===== src/rtl/requant_pkg.sv =====
// requant_pkg: shared types, limits and the saturation helper for the requantization stage.
//   SOF_LAG_MAX  largest supported lag of sof/eof behind sop/eop
//   frm_state_t  framing checker states
//   sat_relu     clamps a signed value to a w-bit signed range, or to [0, max] when relu is set
package requant_pkg;
   localparam int SOF_LAG_MAX = 1;
   typedef enum logic [1:0] {IDLE, GAP, LINE} frm_state_t;
   // Works on a 64-bit sign-extended value; the caller casts the result down to w bits.
   function automatic logic signed [63:0] sat_relu(input logic signed [63:0] value, input logic relu, input int w = 8);
      logic signed [63:0] mx, mn;
      mx = (64'sd1 <<< (w - 1)) - 64'sd1;
      mn = -mx - 64'sd1;
      return value > mx ? mx : (relu && value < 64'sd0) ? 64'sd0 : value < mn ? mn : value;
   endfunction
endpackage


===== src/rtl/frame_chk.sv =====
// frame_chk: line/frame framing checker with a sticky error flag.
//   clk, reset_n                 clock, asynchronous active-low reset
//   valid, sop, eop              word qualifiers as they enter the block
//   sof, eof                     frame markers, trailing sop/eop by SOF_LAG cycles
//   err_clr                      clears err (a new error in the same cycle wins)
//   err                          sticky framing error
module frame_chk import requant_pkg::*; #(
   parameter int LINE_LEN = 224,
   parameter int LINE_NUM = 224,
   parameter int SOF_LAG  = 1
) (
   input  logic clk,
   input  logic reset_n,
   input  logic valid,
   input  logic sop,
   input  logic eop,
   input  logic sof,
   input  logic eof,
   input  logic err_clr,
   output logic err
);
   localparam int PW = $clog2(LINE_LEN + 1);
   localparam int LW = $clog2(LINE_NUM + 1);
   localparam logic [PW-1:0] LEN = PW'(LINE_LEN);
   localparam logic [LW-1:0] NUM = LW'(LINE_NUM);
   frm_state_t state, state_n, st;
   logic [PW-1:0] pix, pix_n, pn;
   logic [LW-1:0] line, line_n, ls, ln;
   logic start_r, last_r, start_w, last_w, start_l, last_l, go, act, rs, err_n;
   // Word checks run on the word as it arrives; sof/eof checks run SOF_LAG cycles later
   // against what the word looked like (frame start candidate / last-line eop).
   // A frame start taken from IDLE is provisional until its sof shows up; without it
   // the checker falls back to IDLE.
   always_comb begin
      st = (SOF_LAG != 0 && start_r && !sof) ? IDLE : state;
      rs = valid && sop;
      go = rs && (st == GAP || (st == IDLE && (SOF_LAG != 0 || sof)));
      act = go || (valid && !sop && st == LINE);
      pn = go ? PW'(1) : pix + PW'(1);
      ls = st == IDLE ? LW'(1) : st == GAP ? line + LW'(1) : line;
      ln = go ? ls : line;
      start_w = rs && st == IDLE;
      last_w = act && eop && ln == NUM;
      start_l = SOF_LAG != 0 ? start_r : start_w;
      last_l = SOF_LAG != 0 ? last_r : last_w;
      err_n = (valid && !sop && st != LINE) || (rs && st == LINE) || (act && (eop != (pn == LEN)))
            || (sof && !start_l) || (eof && !last_l) || (last_l && !eof);
      // Errors drop to IDLE unless the erroring word carries sop, which restarts the line.
      state_n = err_n ? (rs ? LINE : IDLE) : !act ? st : !eop ? LINE : ln == NUM ? IDLE : GAP;
      pix_n = err_n ? (rs ? PW'(1) : '0) : !act ? pix : eop ? '0 : pn;
      line_n = err_n ? (rs ? ls : '0) : !act ? line : (eop && ln == NUM) ? '0 : ln;
   end
   always_ff @(posedge clk or negedge reset_n)
      if (!reset_n) begin
         state <= IDLE;
         pix <= '0;
         line <= '0;
         start_r <= 1'b0;
         last_r <= 1'b0;
         err <= 1'b0;
      end else begin
         state <= state_n;
         pix <= pix_n;
         line <= line_n;
         start_r <= start_w;
         last_r <= last_w;
         err <= err_n || (err && !err_clr);
      end
endmodule


===== src/rtl/requant_relu_sat.sv =====
// requant_relu_sat: round, arithmetic shift, ReLU/saturate wide accumulator words to activations,
// realign trailing sof/eof onto sop/eop and check framing.
//   clk, reset_n                        clock, asynchronous active-low reset
//   data_i, valid_i, sop_i, eop_i       signed input word and its qualifiers
//   sof_i, eof_i                        frame markers, SOF_LAG cycles behind sop_i/eop_i
//   err_clr_i                           clears err_o
//   data_o, valid_o, sop_o, eop_o       activation and qualifiers, 3 + SOF_LAG cycles later
//   sof_o, eof_o                        frame markers coincident with sop_o/eop_o
//   err_o                               sticky framing error
// Build option: define REQUANT_ROUND_EN to add the half-LSB rounding offset before the shift.
module requant_relu_sat import requant_pkg::*; #(
   parameter int IN_WIDTH  = 24,
   parameter int OUT_WIDTH = 8,
   parameter int SHIFT     = 8,
   parameter int RELU      = 1,
   parameter int LINE_LEN  = 224,
   parameter int LINE_NUM  = 224,
   parameter int SOF_LAG   = 1
) (
   input  logic                 clk,
   input  logic                 reset_n,
   input  logic [IN_WIDTH-1:0]  data_i,
   input  logic                 valid_i,
   input  logic                 sop_i,
   input  logic                 eop_i,
   input  logic                 sof_i,
   input  logic                 eof_i,
   input  logic                 err_clr_i,
   output logic [OUT_WIDTH-1:0] data_o,
   output logic                 valid_o,
   output logic                 sop_o,
   output logic                 eop_o,
   output logic                 sof_o,
   output logic                 eof_o,
   output logic                 err_o
);
   localparam int LAG = SOF_LAG > SOF_LAG_MAX ? SOF_LAG_MAX : SOF_LAG;
`ifdef REQUANT_ROUND_EN
   localparam logic [IN_WIDTH:0] RND = (SHIFT == 0) ? '0 : (IN_WIDTH + 1)'(1) << (SHIFT == 0 ? 0 : SHIFT - 1);
`else
   localparam logic [IN_WIDTH:0] RND = '0;
`endif
   logic [IN_WIDTH-1:0] d0;
   logic v0, sp0, ep0;
   logic signed [IN_WIDTH:0] s1, s2;
   logic [4:0] c1, c2, c3;
   logic [OUT_WIDTH-1:0] q;
   // Word and sop/eop wait here so the trailing sof/eof line up with them.
   generate
      if (LAG != 0) begin : g_lag
         always_ff @(posedge clk or negedge reset_n)
            if (!reset_n) {v0, sp0, ep0} <= '0;
            else {v0, sp0, ep0} <= {valid_i, valid_i && sop_i, valid_i && eop_i};
         always_ff @(posedge clk)
            d0 <= data_i;
      end else begin : g_now
         assign {v0, sp0, ep0} = {valid_i, valid_i && sop_i, valid_i && eop_i};
         assign d0 = data_i;
      end
   endgenerate
   // Control bundle {valid, sop, eop, sof, eof}; unmatched sof/eof are dropped here.
   always_ff @(posedge clk or negedge reset_n)
      if (!reset_n) begin
         c1 <= '0;
         c2 <= '0;
         c3 <= '0;
         q <= '0;
      end else begin
         c1 <= {v0, sp0, ep0, sp0 && sof_i, ep0 && eof_i};
         c2 <= c1;
         c3 <= c2;
         q <= OUT_WIDTH'(sat_relu(64'(s2), RELU != 0, OUT_WIDTH));
      end
   // One extra bit of headroom keeps the rounding add from overflowing.
   always_ff @(posedge clk) begin
      s1 <= {d0[IN_WIDTH-1], d0} + RND;
      s2 <= s1 >>> SHIFT;
   end
   assign {valid_o, sop_o, eop_o, sof_o, eof_o} = c3;
   assign data_o = q;
   frame_chk #(
      .LINE_LEN(LINE_LEN),
      .LINE_NUM(LINE_NUM),
      .SOF_LAG (LAG)
   ) u_chk (
      .clk    (clk),
      .reset_n(reset_n),
      .valid  (valid_i),
      .sop    (sop_i),
      .eop    (eop_i),
      .sof    (sof_i),
      .eof    (eof_i),
      .err_clr(err_clr_i),
      .err    (err_o)
   );
endmodule


===== config.mk =====
export PLATFORM = asap7
export DESIGN_NAME = requant_relu_sat
export DESIGN_NICKNAME = d
export VERILOG_FILES = /design/src/rtl/requant_pkg.sv /design/src/rtl/frame_chk.sv /design/src/rtl/requant_relu_sat.sv
export SDC_FILE = /design/constraint.sdc
export NUM_CORES = 1
export LEC_CHECK = 0
export BUFFER_PORTS_ARGS = -buffer_cell BUFx2_ASAP7_75t_R
export CAP_MARGIN = 20
export CORE_MARGIN = 1.2
export CORE_UTILIZATION = 35
export CORNER = TC
export CTS_CLUSTER_SIZE = 8
export DETAILED_ROUTE_END_ITERATION = 10
export GPL_ROUTABILITY_DRIVEN = 0
export HOLD_SLACK_MARGIN = 2.0
export PLACE_DENSITY = 0.65
export SYNTH_ARGS = -nofsm -noshare
export SYNTH_HDL_FRONTEND = slang
export SYNTH_SLANG_ARGS = --single-unit

===== constraint.sdc =====
# times in ps, capacitances in fF
create_clock -name clk -period 400 [get_ports clk]
set_clock_uncertainty 15 [all_clocks]
set_input_delay 80 -clock clk [delete_from_list [all_inputs] [get_ports clk]]
set_output_delay 80 -clock clk [all_outputs]
set_load 10 [all_outputs]

== Word-level counts from Yosys, hierarchy flattened ==
Cells that the tools add are included.

* Input bits: 32
* Word-level logic and storage cells: 83
* Output and inout bits: 14
* Register bits: 111

* Reduce and logical (&&, ||, !) cells: 35
* Eq/ne operators: 6
* Muxes and demuxes: 21
* Add/subtract/negate cells: 2
* Order comparisons: 3

{| class="wikitable"
|+ Operator list
! kind !! number
|-
| $mux 8 || 14
|-
| $logic_and 1x1->1 || 19
|-
| $add 8x1->8 const B || 2
|-
| $eq 8x8->1 const B || 2
|-
| $gt 16x8->1 const B || 1
|-
| $lt 16x1->1 const B || 1
|-
| $lt 16x8->1 const B || 1
|-
| $mux 2 || 5
|-
| $logic_or 1x1->1 || 8
|-
| $logic_not 1->1 || 6
|-
| $eq 2x1->1 const B || 1
|-
| $eq 2x2->1 const B || 1
|-
| $logic_not 2->1 || 1
|-
| $mux 1 || 2
|-
| $ne 2x2->1 const B || 1
|-
| $reduce_bool 2->1 || 1
|-
| $ne 1x1->1 || 1
|}

== Depth between registers and ports, before layout ==
Gate-level depths: netlist of the first run.

* Depth in word-level cells: 15
* Depth in mapped cells: 10
* Depth with buffers taken out: 8

== Modules after synthesis ==
Synthesis of the first run repeated with hierarchy kept, for this count alone.

* Cells, all modules: 335
* Area, all modules: 52.488 um2

{| class="wikitable"
|+ By module, submodules not included
! module !! instances !! cells each !! area each (um2) !! sequential area each (um2)
|-
| requant_relu_sat || 1 || 154 || 27.862 || 23.474
|-
| frame_chk || 1 || 181 || 24.626 || 7.961
|}

== Least setup slack after synthesis of the first run ==
No wires, ideal clock.

* Path type: flip-flop to flip-flop
* Start point: register u_chk.pix[0]
* End point: register u_chk.pix[3]
* Data required time: 364.2 ps
* Arrival: 349.2 ps
* Setup slack: 15.0 ps
* Path buffers: 1
* Stages on the path, launching flop included: 9
* Cell sequence: DFFASRHQNx1 > OR4x1 > OR5x1 > OA21x2 > OAI21x1 > AND4x2 > BUFx6f > AO21x1 > AO32x2

* Longest elaborated chain between the ends: 10

{| class="wikitable"
|+ RTL lines
! item !! RTL line !! source
|-
| from (decl) || frame_chk.sv:27 || <nowiki>logic [PW-1:0] pix, pix_n, pn;</nowiki>
|-
| from (signal assigned) || frame_chk.sv:63 || <nowiki>pix <= pix_n;</nowiki>
|-
| $add 8x1->8 * || frame_chk.sv:39 || <nowiki>pn = go ? PW'(1) : pix + PW'(1);</nowiki>
|-
| $mux 8 * || frame_chk.sv:39 ||
|-
| $eq 8x8->1 || frame_chk.sv:46 || <nowiki>err_n = (valid && !sop && st != LINE) || (rs && st == LINE) || (act && (eop != (pn == LEN)))</nowiki>
|-
| $ne 1x1->1 || frame_chk.sv:46 ||
|-
| $logic_and 1x1->1 || frame_chk.sv:46 ||
|-
| $logic_or 1x1->1 || frame_chk.sv:46 ||
|-
| $logic_or 1x1->1 (3 in a row) || frame_chk.sv:47 || <nowiki>|| (sof && !start_l) || (eof && !last_l) || (last_l && !eof);</nowiki>
|-
| $mux 8 / $reduce_bool 2->1 (equally long branches) || n/a ||
|}

Mark *: on every way between the ends. The rest lies on a longest branch, timed or not. The select of a mux whose other input is x is not followed.
A chain may end at the register's enable or synchronous reset.

== Worst setup path in the final report of the first run ==
Ends and elaborated chain as after synthesis.

==> impl_metrics.prom, run 1 <==
# TYPE chip_impl_metric gauge
chip_impl_info{name="timing.hold.worst_endpoint",value="d0[17]$_DFF_P_"} 1
chip_impl_metric{name="flow.area_growth_from_synthesis",unit="%"} 20.2
chip_impl_metric{name="antenna_diode_count",unit=""} 0
chip_impl_metric{name="vias",unit=""} 3280
chip_impl_metric{name="remaining_drc_errors",unit=""} 0
chip_impl_metric{name="die_height",unit="um"} 14.7
chip_impl_info{name="crit_slowest_cell",value="DFFASRHQNx1"} 1
chip_impl_info{name="rsz_0062_raised_after_global_routing",value="no"} 1
chip_impl_metric{name="num_cts_buffers",unit=""} 9
chip_impl_metric{name="postCtsSetupBuffers",unit=""} 0
chip_impl_info{name="clk_root_buffer_cell",value="BUFx4"} 1
chip_impl_metric{name="timing.final.crit_period",unit="ps"} 372
chip_impl_metric{name="r2r_slack",unit="ps"} 28
chip_impl_metric{name="clkSlewWorstSetupHoldPaths",unit="ps"} 29
chip_impl_metric{name="slew_viol_final",unit=""} 0
chip_impl_metric{name="wire_length_of_the_first_global_routing_pass",unit="um"} 1360
chip_impl_metric{name="synth_cells",unit=""} 352
chip_impl_metric{name="post-dp-hpwl",unit="um"} 595
chip_impl_metric{name="antenna_left",unit=""} 0
chip_impl_metric{name="insertion_delay_of_the_later_clocked_pin_in_the_worst_skew_pair",unit="ps"} 66
chip_impl_metric{name="power.density_cell_area",unit="nW/um2"} 7290
chip_impl_metric{name="fin_crit_sh",unit=""} 0.929
chip_impl_info{name="critical_path_class",value="flip-flop to flip-flop"} 1
chip_impl_metric{name="cts.htree.levels",unit=""} 3
chip_impl_metric{name="filler_cells_inserted",unit=""} 719
chip_impl_metric{name="worstHoldPathCells",unit=""} 2
chip_impl_info{name="hold_path.startpoint",value="data_i[17]"} 1
chip_impl_metric{name="final.setup.tns",unit="ps"} 0
chip_impl_info{name="worst_setup_path_start_kind",value="flip-flop"} 1
chip_impl_metric{name="place_ws",unit="ps"} 13.0
chip_impl_metric{name="drtPass1Iterations",unit=""} 3
chip_impl_metric{name="core_area",unit="um2"} 145
chip_impl_metric{name="drtIter0Drc",unit=""} 71
chip_impl_metric{name="cpPeakStageDelay",unit="ps"} 65
chip_impl_metric{name="die_width",unit="um"} 14.7
chip_impl_metric{name="p_leak",unit="nW"} 44.4
chip_impl_metric{name="globalRoute.totalOverflow",unit=""} 0
chip_impl_metric{name="track_usage",unit=""} 0.0495
chip_impl_metric{name="final_nets",unit=""} 499
chip_impl_metric{name="r2r_cell_count",unit=""} 7
chip_impl_metric{name="detail_route.vias_per_cell",unit=""} 5.86
chip_impl_metric{name="synth_top_area_share",unit=""} 0.331
chip_impl_metric{name="max_clock_freq",unit="MHz"} 2690
chip_impl_metric{name="final_hold_viol_count",unit=""} 0
chip_impl_metric{name="post_synthesis_cell_area",unit="um2"} 52.8
chip_impl_metric{name="syn_avg_cell_area",unit="um2"} 0.150
chip_impl_metric{name="finalSetupViolCount",unit=""} 0
chip_impl_info{name="ranking_of_synthesized_cells_by_instance_count",value="INVx1 (89), DFFHQNx1 (48), DFFASRHQNx1 (46)"} 1
chip_impl_metric{name="fp.dieArea",unit="um2"} 215
chip_impl_metric{name="cap_viol_max_count",unit=""} 0
chip_impl_info{name="cell_chain_of_the_critical_path",value="OR4x1 -> OR5x1 -> OA21x2 -> OAI21x1 -> AND4x2 -> AO21x1 -> AO32x2"} 1
chip_impl_info{name="synthMostInstantiatedCell",value="INVx1"} 1
chip_impl_metric{name="netlist-cell-type-count",unit=""} 39
chip_impl_metric{name="boundaryPins",unit=""} 46
chip_impl_info{name="outcome",value="completed"} 1
chip_impl_metric{name="layout_setup_ws",unit="ps"} 28.3
chip_impl_metric{name="slew_headroom",unit=""} 0.351
chip_impl_metric{name="cts_sinks",unit=""} 94
chip_impl_metric{name="first_global_vias",unit=""} 3018
chip_impl_metric{name="number_of_buffers_inserted_by_port_buffering",unit=""} 36
chip_impl_info{name="synth_top_cell_by_area",value="DFFASRHQNx1"} 1
chip_impl_metric{name="timing.critical_path.fanout_max",unit=""} 11
chip_impl_metric{name="grt_start_max_net_pins",unit=""} 47
chip_impl_metric{name="arrival",unit="ps"} 405
chip_impl_info{name="reg_to_reg_critical_path_startpoint",value="u_chk.pix[0]$_DFFE_PN0P_"} 1
chip_impl_metric{name="timing_worst_slew_pin_value",unit="ps"} 208
chip_impl_metric{name="yosys_register_bits",unit=""} 94
chip_impl_metric{name="finalWirelength",unit="um"} 821
chip_impl_info{name="tritoncts",value="built"} 1
chip_impl_metric{name="cp_data_required_time",unit="ps"} 433
chip_impl_metric{name="placementRows",unit=""} 44
chip_impl_metric{name="post_route_cells_drive_above_1_share",unit=""} 0.282
chip_impl_metric{name="synth.yosys.seq_area_share",unit=""} 0.596
chip_impl_info{name="synth_ff_type",value="DFFHQNx1"} 1
chip_impl_info{name="synth_area_leaders",value="DFFASRHQNx1 (33%), DFFHQNx1 (27%), INVx1 (7.4%), AO21x1 (3.3%), AND4x1 (2.7%)"} 1
chip_impl_info{name="worst_hold_path_type",value="primary input to flip-flop"} 1
chip_impl_info{name="worstReg2RegEnd",value="u_chk.pix[3]$_DFFE_PN0P_"} 1
chip_impl_metric{name="synth-warning-count",unit=""} 1
chip_impl_metric{name="routed_wire_length_per_instance",unit="um"} 1.47
chip_impl_info{name="endpoint_kind",value="flip-flop"} 1
chip_impl_metric{name="vdd_ir_drop_max",unit="mV"} 1.86
chip_impl_metric{name="start_util",unit=""} 0.364
chip_impl_metric{name="cts-root-to-sink-buffers",unit=""} 2
chip_impl_metric{name="post_synthesis_async_set_or_reset_flop_share",unit=""} 0.489
[through the flow]
stage                     hold slack [ps]   util  power (mW)  cell area (um2)  cells
after global routing                 9.22  0.437       0.477             63.4    560
after detailed placement             27.7  0.417       0.311             60.4    526
after floorplan                      27.4      -       0.296             54.7    397
final                                15.0  0.437       0.463             63.4    560
after global placement               27.5  0.417       0.310             60.4    526
after CTS                            2.28  0.437       0.466             63.4    559
[worst max path at each step]
| stage | startpoint | end | slack (ps) | depth (start not counted) |
|---|---|---|---|---|
| after detailed placement | sof_i | u_chk.pix[3]$_DFFE_PN0P_ | 13 | 9 |
| after global placement | sof_i | u_chk.line[5]$_DFFE_PN0P_ | 18 | 8 |
| after CTS | u_chk.pix[0]$_DFFE_PN0P_ | u_chk.pix[3]$_DFFE_PN0P_ | 30 | 7 |
| after floorplan | u_chk.pix[0]$_DFFE_PN0P_ | u_chk.pix[3]$_DFFE_PN0P_ | 15 | 8 |
| after global routing | u_chk.pix[0]$_DFFE_PN0P_ | u_chk.pix[3]$_DFFE_PN0P_ | 19 | 7 |
| final | u_chk.pix[0]$_DFFE_PN0P_ | u_chk.pix[3]$_DFFE_PN0P_ | 28 | 7 |
[logic make-up (layout without fill, tap and decap cells)]
group           Yosys count  after routing  share of synthesized area
buf+inv                 100            175                     0.0901
flops                    94             94                      0.596
simple gates             86             86                      0.155
compound gates           66             66                      0.145
xor+xnor                  4              4                     0.0122
other cells               2             47                    0.00166
[report_power, final]
group	internal, mW	total, mW	switching [mW]	leakage, nW
registers	0.238	0.244	0.00520	18.3
clock network	0.0636	0.157	0.0930	2.02
logic	0.0242	0.0623	0.0381	24.0
total	0.326	0.463	0.136	44.4
[repair_timing]
action | CTS | global route
hold endpoints to repair | 17 | 1
resized for setup | 0 | 0
hold buffers | 17 | 1
[cell type report]
class,instances,area (um2),share of cell area
flip-flops and latches,94,31.4,0.496
repair buffers,69,5.25,0.0828
inverters,90,3.95,0.0623
multi-input cells,156,16.5,0.260
clock inverters,3,0.335,0.00529
well taps,88,2.57,0.0405
tie cells,47,2.06,0.0324
clock buffers,13,1.36,0.0214
[cell usage in the layout, fill, tap and decap left out, types with 4 or more instances in the layout]
master / netlist / routed
AO32x1: 6 / 6
OR4x1: 5 / 5
DFFASRHQNx1: 46 / 46
BUFx3: 0 / 15
NAND2x1: 10 / 10
BUFx4: 0 / 9
AOI21x1: 4 / 4
DFFHQNx1: 48 / 48
XNOR2x2: 4 / 4
AND4x1: 14 / 14
BUFx2: 9 / 56
TIEHIx1: 1 / 46
INVx1: 89 / 89
OA21x2: 12 / 12
NOR2x1: 10 / 10
OR3x1: 13 / 13
AND2x2: 12 / 12
OA211x2: 4 / 4
OR2x2: 7 / 7
AND3x1: 6 / 6
AO21x1: 20 / 20
[critical path: cells and delay by family, from the launching register on]
| family | cells | cell delay [ps] |
|---|---|---|
| flip-flops | 1 | 65 |
| AO/OA/AOI/OAI | 4 | 111 |
| AND/OR/NAND/NOR | 3 | 160 |
[flip-flops by register name (all words and copies together) (netlist names)]
signal / count
u_chk.line: 8
c2: 5
s1: 16
c1: 5
u_chk.start_l: 1
c3: 5
u_chk.last_l: 1
d0: 16
u_chk.err: 1
data_o: 7
s2: 16
v0: 1
ep0: 1
sp0: 1
u_chk.state: 2
u_chk.pix: 8
[metal layers]
layer | GRT usage | routed length [um]
M4 | 0.0156 | 67
M7 | 0 | 0
M6 | 0 | 0
M2 | 0.105 | 303
M5 | 0.0267 | 50
M3 | 0.0958 | 400
Note: power is estimated with default switching activity, not from simulation.
==> run 2, diff against run 1 <==
--- a/config.mk
+++ b/config.mk
@@ -8,13 +8,13 @@
 export BUFFER_PORTS_ARGS = -buffer_cell BUFx2_ASAP7_75t_R
 export CAP_MARGIN = 20
 export CORE_MARGIN = 1.2
-export CORE_UTILIZATION = 35
+export CORE_UTILIZATION = 30
 export CORNER = TC
 export CTS_CLUSTER_SIZE = 8
 export DETAILED_ROUTE_END_ITERATION = 10
 export GPL_ROUTABILITY_DRIVEN = 0
 export HOLD_SLACK_MARGIN = 2.0
-export PLACE_DENSITY = 0.65
+export PLACE_DENSITY = 0.59
 export SYNTH_ARGS = -nofsm -noshare
 export SYNTH_HDL_FRONTEND = slang
 export SYNTH_SLANG_ARGS = --single-unit
==> run 2 against run 1 <==
  * Combinational power shrank 0.8%
  * Non-clock buffer count shrank 3
  * Critical path type unchanged
  * Sequential share of layout area shrank 0.25 points
  * Sequential power is essentially flat
  * Register-to-register slack lost 4 ps
  * Count of clock-buffer cells in the layout shrank 2
  * Largest cell class unchanged
==> impl_metrics.prom, run 2 (synthesized netlist as in run 1, its figures left out) <==
# TYPE chip_impl_metric gauge
chip_impl_metric{name="number_of_buffers_inserted_by_port_buffering",unit=""} 36
chip_impl_metric{name="post-dp-hpwl",unit="um"} 620
chip_impl_metric{name="finalSetupViolCount",unit=""} 0
chip_impl_metric{name="final_nets",unit=""} 496
chip_impl_metric{name="groute.layer.m4.usage",unit=""} 0.0225
chip_impl_metric{name="antenna_diode_count",unit=""} 0
chip_impl_info{name="top_regs",value="d0: 16 flops, s1: 16 flops, s2: 16 flops"} 1
chip_impl_metric{name="cts-root-to-sink-buffers",unit=""} 2
chip_impl_metric{name="cpPeakStageDelay",unit="ps"} 88
chip_impl_metric{name="boundaryPins",unit=""} 46
chip_impl_metric{name="grt_start_max_net_pins",unit=""} 47
chip_impl_metric{name="cts.htree.levels",unit=""} 3
chip_impl_info{name="endpoint_kind",value="flip-flop"} 1
chip_impl_metric{name="antenna_left",unit=""} 0
chip_impl_metric{name="drtPass1Iterations",unit=""} 4
chip_impl_info{name="clk_root_buffer_cell",value="BUFx4"} 1
chip_impl_metric{name="remaining_drc_errors",unit=""} 0
chip_impl_metric{name="placed_cell_area",unit="um2"} 60.4
chip_impl_metric{name="timing_worst_slew_pin_value",unit="ps"} 202
chip_impl_info{name="top_usage_layer",value="M3"} 1
chip_impl_metric{name="die_height",unit="um"} 15.7
chip_impl_metric{name="power.share.switching",unit=""} 0.298
chip_impl_metric{name="drtIter0Drc",unit=""} 74
chip_impl_metric{name="detail_route.vias_per_cell",unit=""} 5.79
chip_impl_metric{name="cts_resized",unit=""} 0
chip_impl_metric{name="timing.final.crit_period",unit="ps"} 375
chip_impl_metric{name="fp.dieArea",unit="um2"} 245
chip_impl_metric{name="insertion_delay_of_the_later_clocked_pin_in_the_worst_skew_pair",unit="ps"} 66
chip_impl_info{name="worst_setup_path_start_kind",value="flip-flop"} 1
chip_impl_metric{name="timing.critical_path.fanout_max",unit=""} 8
chip_impl_metric{name="finalWirelength",unit="um"} 851
chip_impl_metric{name="sequential_power_share",unit=""} 0.520
chip_impl_metric{name="power_switching",unit="mW"} 0.140
chip_impl_metric{name="final_hold_viol_count",unit=""} 0
chip_impl_info{name="layout_commonest_cell",value="INVx1"} 1
chip_impl_metric{name="grtUsagem3",unit=""} 0.0900
chip_impl_metric{name="post_route_cells_drive_above_1_share",unit=""} 0.277
chip_impl_info{name="layout_common_cells",value="INVx1 (89), BUFx2 (54), DFFHQNx1 (48)"} 1
chip_impl_info{name="tritoncts",value="built"} 1
chip_impl_metric{name="filler_cells_inserted",unit=""} 801
chip_impl_metric{name="final_non_filler_cell_area",unit="um2"} 63.7
chip_impl_metric{name="clkSlewWorstSetupHoldPaths",unit="ps"} 28
chip_impl_metric{name="core_area",unit="um2"} 171
chip_impl_info{name="cell_chain_of_the_critical_path",value="INVx1 -> AND4x1 -> AND4x1 -> AO221x1 -> AND5x1 -> AOI211x1 -> OA22x2"} 1
chip_impl_metric{name="vdd_ir_drop_max",unit="mV"} 1.89
chip_impl_metric{name="first_global_vias",unit=""} 3086
chip_impl_metric{name="p_int",unit="mW"} 0.329
chip_impl_metric{name="number_of_hold_repair_buffers_added_at_the_cts_stage",unit=""} 16
chip_impl_metric{name="routed_wire_length_per_instance",unit="um"} 1.51
chip_impl_metric{name="power.density_cell_area",unit="nW/um2"} 7350
chip_impl_metric{name="vias",unit=""} 3271
chip_impl_metric{name="placementRows",unit=""} 48
chip_impl_metric{name="cts_sinks",unit=""} 94
chip_impl_metric{name="max_clock_freq",unit="MHz"} 2660
chip_impl_metric{name="wire_length_of_the_first_global_routing_pass",unit="um"} 1400
chip_impl_metric{name="p_leak",unit="nW"} 44.2
chip_impl_metric{name="globalRoute.totalOverflow",unit=""} 0
chip_impl_metric{name="critical_path.n_buffers_inverters",unit=""} 1
chip_impl_info{name="worst_hold_path_type",value="primary input to flip-flop"} 1
chip_impl_metric{name="start_util",unit=""} 0.309
chip_impl_metric{name="m2_demand_to_capacity_share_in_global_routing",unit=""} 0.0899
chip_impl_metric{name="power.share.clock",unit=""} 0.348
chip_impl_info{name="outcome",value="completed"} 1
chip_impl_info{name="critical_path_class",value="flip-flop to flip-flop"} 1
chip_impl_info{name="crit_slowest_cell",value="DFFASRHQNx1"} 1
chip_impl_metric{name="arrival",unit="ps"} 424
chip_impl_metric{name="fin_crit_sh",unit=""} 0.939
chip_impl_metric{name="postCtsSetupBuffers",unit=""} 0
chip_impl_metric{name="track_usage",unit=""} 0.0450
chip_impl_info{name="cp_common_cell",value="AND4x1"} 1
chip_impl_metric{name="final.setup.tns",unit="ps"} 0
chip_impl_metric{name="cp_data_required_time",unit="ps"} 448
chip_impl_metric{name="num_cts_buffers",unit=""} 9
chip_impl_info{name="critPathTopFamily",value="simple AND/OR/NAND/NOR gates"} 1
chip_impl_metric{name="slew_viol_final",unit=""} 0
chip_impl_metric{name="flow.area_growth_from_synthesis",unit="%"} 20.8
chip_impl_metric{name="power_frac_comb",unit=""} 0.132
chip_impl_info{name="rsz_0062_raised_after_global_routing",value="no"} 1
chip_impl_metric{name="die_width",unit="um"} 15.7
chip_impl_metric{name="cap_viol_max_count",unit=""} 0
chip_impl_metric{name="slew_headroom",unit=""} 0.367
## run 2: cell types whose count changed in the layout (fill, tap and decap cells not counted), sizes merged
cell	change
INV	+1
CKINVDC	+1
BUF	-5
## run 2: cell type report
class	count	area (um2)	area share
Sequential cell	94	31.4	0.493
Clock buffer	11	1.30	0.0204
Inverter	90	3.95	0.0620
Timing Repair Buffer	66	5.04	0.0791
Tap cell	96	2.80	0.0439
Tie cell	47	2.06	0.0323
Clock inverter	5	0.685	0.0108
Multi-Input combinational cell	156	16.5	0.258
## run 2: metrics by stage
step | hold slack [ps] | setup WS (ps) | utilization | total power [mW] | std cells
5_1_grt | 7.73 | 14.4 | 0.373 | 0.485 | 565
6_report | 13.6 | 24.6 | 0.373 | 0.469 | 565
2_1_floorplan | 27.4 | 15.0 | - | 0.296 | 397
3_5_place_dp | 27.7 | 17.4 | 0.354 | 0.311 | 531
3_3_place_gp | 27.5 | 18.3 | 0.354 | 0.310 | 531
4_1_cts | 2.09 | 26.9 | 0.372 | 0.473 | 563
## run 2: worst paths after layout
check / from / end / slack (ps) / cells after the start
setup / recovery: u_chk.state[0]$_DFF_PN0_ / u_chk.line[5]$_DFFE_PN0P_ / 25 / 7
hold / removal: data_i[21] / d0[21]$_DFF_P_ / 14 / 2
setup reg to reg: u_chk.state[0]$_DFF_PN0_ / u_chk.line[5]$_DFFE_PN0P_ / 25 / 7
hold reg to reg: d0[16]$_DFF_P_ / s1[16]$_DFF_P_ / 23 / 1
max in group asynchronous: reset_n / u_chk.line[6]$_DFFE_PN0P_ / 292 / 1
min in group asynchronous: reset_n / data_o[2]$_DFF_PN0_ / 31 / 1
## run 2: power groups by stage
stage | clock [mW] | combinational (mW) | sequential, mW
finish | 0.163 | 0.0618 | 0.244
global route | 0.175 | 0.0652 | 0.245
floorplan | 0 | 0.0443 | 0.252
detailed placement | 0 | 0.0591 | 0.252
global placement | 0 | 0.0582 | 0.252
CTS | 0.167 | 0.0618 | 0.244
## run 2: layer usage
metal  wire length (um)  part of all wire
M2                  314              0.37
M3                  422              0.50
M4                   73             0.086
M5                   41             0.048
M6                    0                 0
M7                    0                 0
==> run 3, diff against run 2 <==
==> constraint.sdc (replaced) <==
# times in ps, capacitances in fF
create_clock -name clk -period 465 [get_ports clk]
set_clock_uncertainty 15 [all_clocks]
set_input_delay 93 -clock clk [delete_from_list [all_inputs] [get_ports clk]]
set_output_delay 93 -clock clk [all_outputs]
set_load 10 [all_outputs]
==> run 3 against run 2 <==
  * Utilization is 1.3 points lower
  * Non-clock buffer count shrank 26
  * Combinational power decreased by 22%
  * Cell area down 3.4%
  * Sequential share of layout area grew 1.7 points
  * Clock power down 9%
  * Setup slack improved by 40 ps
  * Flip-flop and latch count stayed put
  * Global-route usage down 0.30 points
  * Count of clock-buffer cells in the layout is the same
  * Critical path depth unchanged
  * Critical path type unchanged
==> impl_metrics.prom, run 3 (synthesized netlist as in run 1, its figures left out) <==
# TYPE chip_impl_metric gauge
chip_impl_metric{name="critical_path.n_buffers_inverters",unit=""} 1
chip_impl_metric{name="post-route-util",unit=""} 0.361
chip_impl_info{name="timing.hold.worst_endpoint",value="d0[14]$_DFF_P_"} 1
chip_impl_metric{name="insertion_delay_of_the_later_clocked_pin_in_the_worst_skew_pair",unit="ps"} 66
chip_impl_info{name="tritoncts",value="built"} 1
chip_impl_metric{name="finalWirelength",unit="um"} 811
chip_impl_metric{name="vdd_ir_drop_max",unit="mV"} 1.83
chip_impl_metric{name="die_height",unit="um"} 15.7
chip_impl_info{name="rsz_0062_raised_after_global_routing",value="no"} 1
chip_impl_metric{name="remaining_drc_errors",unit=""} 0
chip_impl_metric{name="power.density_cell_area",unit="nW/um2"} 6620
chip_impl_metric{name="p_leak",unit="nW"} 41.6
chip_impl_metric{name="cts.htree.levels",unit=""} 3
chip_impl_metric{name="timing_worst_slew_pin_value",unit="ps"} 209
chip_impl_metric{name="vias",unit=""} 3132
chip_impl_metric{name="r2r_cell_count",unit=""} 7
chip_impl_metric{name="finalSetupViolCount",unit=""} 0
chip_impl_metric{name="layout_setup_ws",unit="ps"} 64.8
chip_impl_metric{name="final_non_filler_cell_area",unit="um2"} 61.6
chip_impl_metric{name="start_util",unit=""} 0.309
chip_impl_metric{name="globalRoute.totalOverflow",unit=""} 0
chip_impl_metric{name="clkSlewWorstSetupHoldPaths",unit="ps"} 30
chip_impl_metric{name="fp.dieArea",unit="um2"} 245
chip_impl_info{name="crit_slowest_cell",value="DFFASRHQNx1"} 1
chip_impl_metric{name="flow.area_growth_from_synthesis",unit="%"} 16.8
chip_impl_metric{name="slew_headroom",unit=""} 0.347
chip_impl_metric{name="filler_cells_inserted",unit=""} 788
chip_impl_metric{name="cpPeakStageDelay",unit="ps"} 88
chip_impl_metric{name="antenna_left",unit=""} 0
chip_impl_metric{name="cp_data_required_time",unit="ps"} 516
chip_impl_metric{name="routed_wire_length_per_instance",unit="um"} 1.50
chip_impl_metric{name="cap_viol_max_count",unit=""} 0
chip_impl_metric{name="cts_resized",unit=""} 0
chip_impl_info{name="worst_setup_path_start_kind",value="flip-flop"} 1
chip_impl_info{name="cp_common_cell",value="AND4x1"} 1
chip_impl_metric{name="boundaryPins",unit=""} 46
chip_impl_metric{name="post_route_cells_drive_above_1_share",unit=""} 0.235
chip_impl_metric{name="antenna_diode_count",unit=""} 0
chip_impl_metric{name="num_cts_buffers",unit=""} 9
chip_impl_metric{name="final_nets",unit=""} 470
chip_impl_metric{name="drtIter0Drc",unit=""} 54
chip_impl_metric{name="drtPass1Iterations",unit=""} 4
chip_impl_metric{name="post-dp-hpwl",unit="um"} 578
chip_impl_metric{name="track_usage",unit=""} 0.0420
chip_impl_metric{name="first_global_vias",unit=""} 2845
chip_impl_info{name="clk_root_buffer_cell",value="BUFx4"} 1
chip_impl_info{name="top_regs",value="d0: 16 flops, s1: 16 flops, s2: 16 flops"} 1
chip_impl_info{name="layout_common_cells",value="INVx1 (89), DFFHQNx1 (48), DFFASRHQNx1 (46), TIEHIx1 (46), BUFx2 (39)"} 1
chip_impl_metric{name="worstHoldPathCells",unit=""} 1
chip_impl_metric{name="timing.final.crit_period",unit="ps"} 400
chip_impl_info{name="outcome",value="completed"} 1
chip_impl_metric{name="placed_cell_area",unit="um2"} 59.5
chip_impl_metric{name="wire_length_of_the_first_global_routing_pass",unit="um"} 1320
chip_impl_info{name="cell_chain_of_the_critical_path",value="INVx1 -> AND4x1 -> AND4x1 -> AO221x1 -> AND5x1 -> AOI211x1 -> OA22x2"} 1
chip_impl_metric{name="path_depth",unit=""} 7
chip_impl_info{name="critical_path_class",value="flip-flop to flip-flop"} 1
chip_impl_info{name="reg_to_reg_critical_path_startpoint",value="u_chk.state[0]$_DFF_PN0_"} 1
chip_impl_info{name="endpoint_kind",value="flip-flop"} 1
chip_impl_metric{name="max_clock_freq",unit="MHz"} 2500
chip_impl_metric{name="detail_route.vias_per_cell",unit=""} 5.81
chip_impl_info{name="critPathTopFamily",value="simple AND/OR/NAND/NOR gates"} 1
chip_impl_metric{name="arrival",unit="ps"} 452
chip_impl_metric{name="fin_total_pwr",unit="mW"} 0.408
chip_impl_metric{name="core_area",unit="um2"} 171
chip_impl_metric{name="final_hold_viol_count",unit=""} 0
chip_impl_metric{name="cts-root-to-sink-buffers",unit=""} 2
chip_impl_info{name="hold_path.startpoint",value="data_i[14]"} 1
chip_impl_info{name="worst_hold_path_type",value="primary input to flip-flop"} 1
chip_impl_metric{name="place_ws",unit="ps"} 39.4
chip_impl_metric{name="die_width",unit="um"} 15.7
chip_impl_metric{name="number_of_buffers_inserted_by_port_buffering",unit=""} 36
chip_impl_metric{name="cts_sinks",unit=""} 94
chip_impl_info{name="layout_commonest_cell",value="INVx1"} 1
chip_impl_info{name="worstReg2RegEnd",value="u_chk.line[5]$_DFFE_PN0P_"} 1
chip_impl_metric{name="slew_viol_final",unit=""} 0
chip_impl_metric{name="placementRows",unit=""} 48
chip_impl_metric{name="grt_start_max_net_pins",unit=""} 47
chip_impl_metric{name="final.setup.tns",unit="ps"} 0
chip_impl_metric{name="r2r_slack",unit="ps"} 65
chip_impl_metric{name="timing.critical_path.fanout_max",unit=""} 10
chip_impl_metric{name="fin_crit_sh",unit=""} 0.861
run 3: through the flow:
stage          hold WS, ps  cells
6_report              10.2    539
5_1_grt               2.51    539
4_1_cts               6.00    537
3_5_place_dp          27.7    521
3_3_place_gp          27.6    521
2_1_floorplan         27.4    397
run 3: worst max-delay path by stage:
stage | startpoint | end | slack [ps]
floorplan | sof_i | u_chk.state[0]$_DFF_PN0_ | 78
global placement | sof_i | u_chk.line[5]$_DFFE_PN0P_ | 44
detailed placement | sof_i | u_chk.line[5]$_DFFE_PN0P_ | 39
CTS | u_chk.state[0]$_DFF_PN0_ | u_chk.line[5]$_DFFE_PN0P_ | 70
global route | u_chk.state[1]$_DFF_PN0_ | u_chk.line[5]$_DFFE_PN0P_ | 57
finish | u_chk.state[0]$_DFF_PN0_ | u_chk.line[5]$_DFFE_PN0P_ | 65
run 3: where the power goes:
part           total [mW]  switching [mW]  internal (mW)  leakage (nW)
logic              0.0480          0.0305         0.0175          20.7
clock network       0.149          0.0843         0.0648          2.47
registers           0.211         0.00561          0.205          18.3
total               0.408           0.120          0.287          41.6
run 3: cell type report:
| cell class | count | area (um2) | area share |
|---|---|---|---|
| Timing Repair Buffer | 40 | 2.95 | 0.0478 |
| Tie cell | 47 | 2.06 | 0.0334 |
| Clock buffer | 11 | 1.43 | 0.0232 |
| Sequential cell | 94 | 31.4 | 0.510 |
| Tap cell | 96 | 2.80 | 0.0455 |
| Inverter | 90 | 3.95 | 0.0642 |
| Multi-Input combinational cell | 156 | 16.5 | 0.268 |
| Clock inverter | 5 | 0.496 | 0.00805 |
run 3: repair_timing:
action                                 CTS  global route
hold buffers                             0             2
endpoints found under the hold margin    0             2
setup buffers                            0             0
run 3: per-layer routing:
metal  up-vias  wire length (um)  track usage  part of all wire
M1        1261                 -            -                 -
M2        1701               315       0.0909              0.39
M3         138               382       0.0773              0.47
M4          32                64       0.0157             0.079
M5           0                48       0.0232             0.059
M6           0                 0            0                 0
M7           -                 0            0                 0
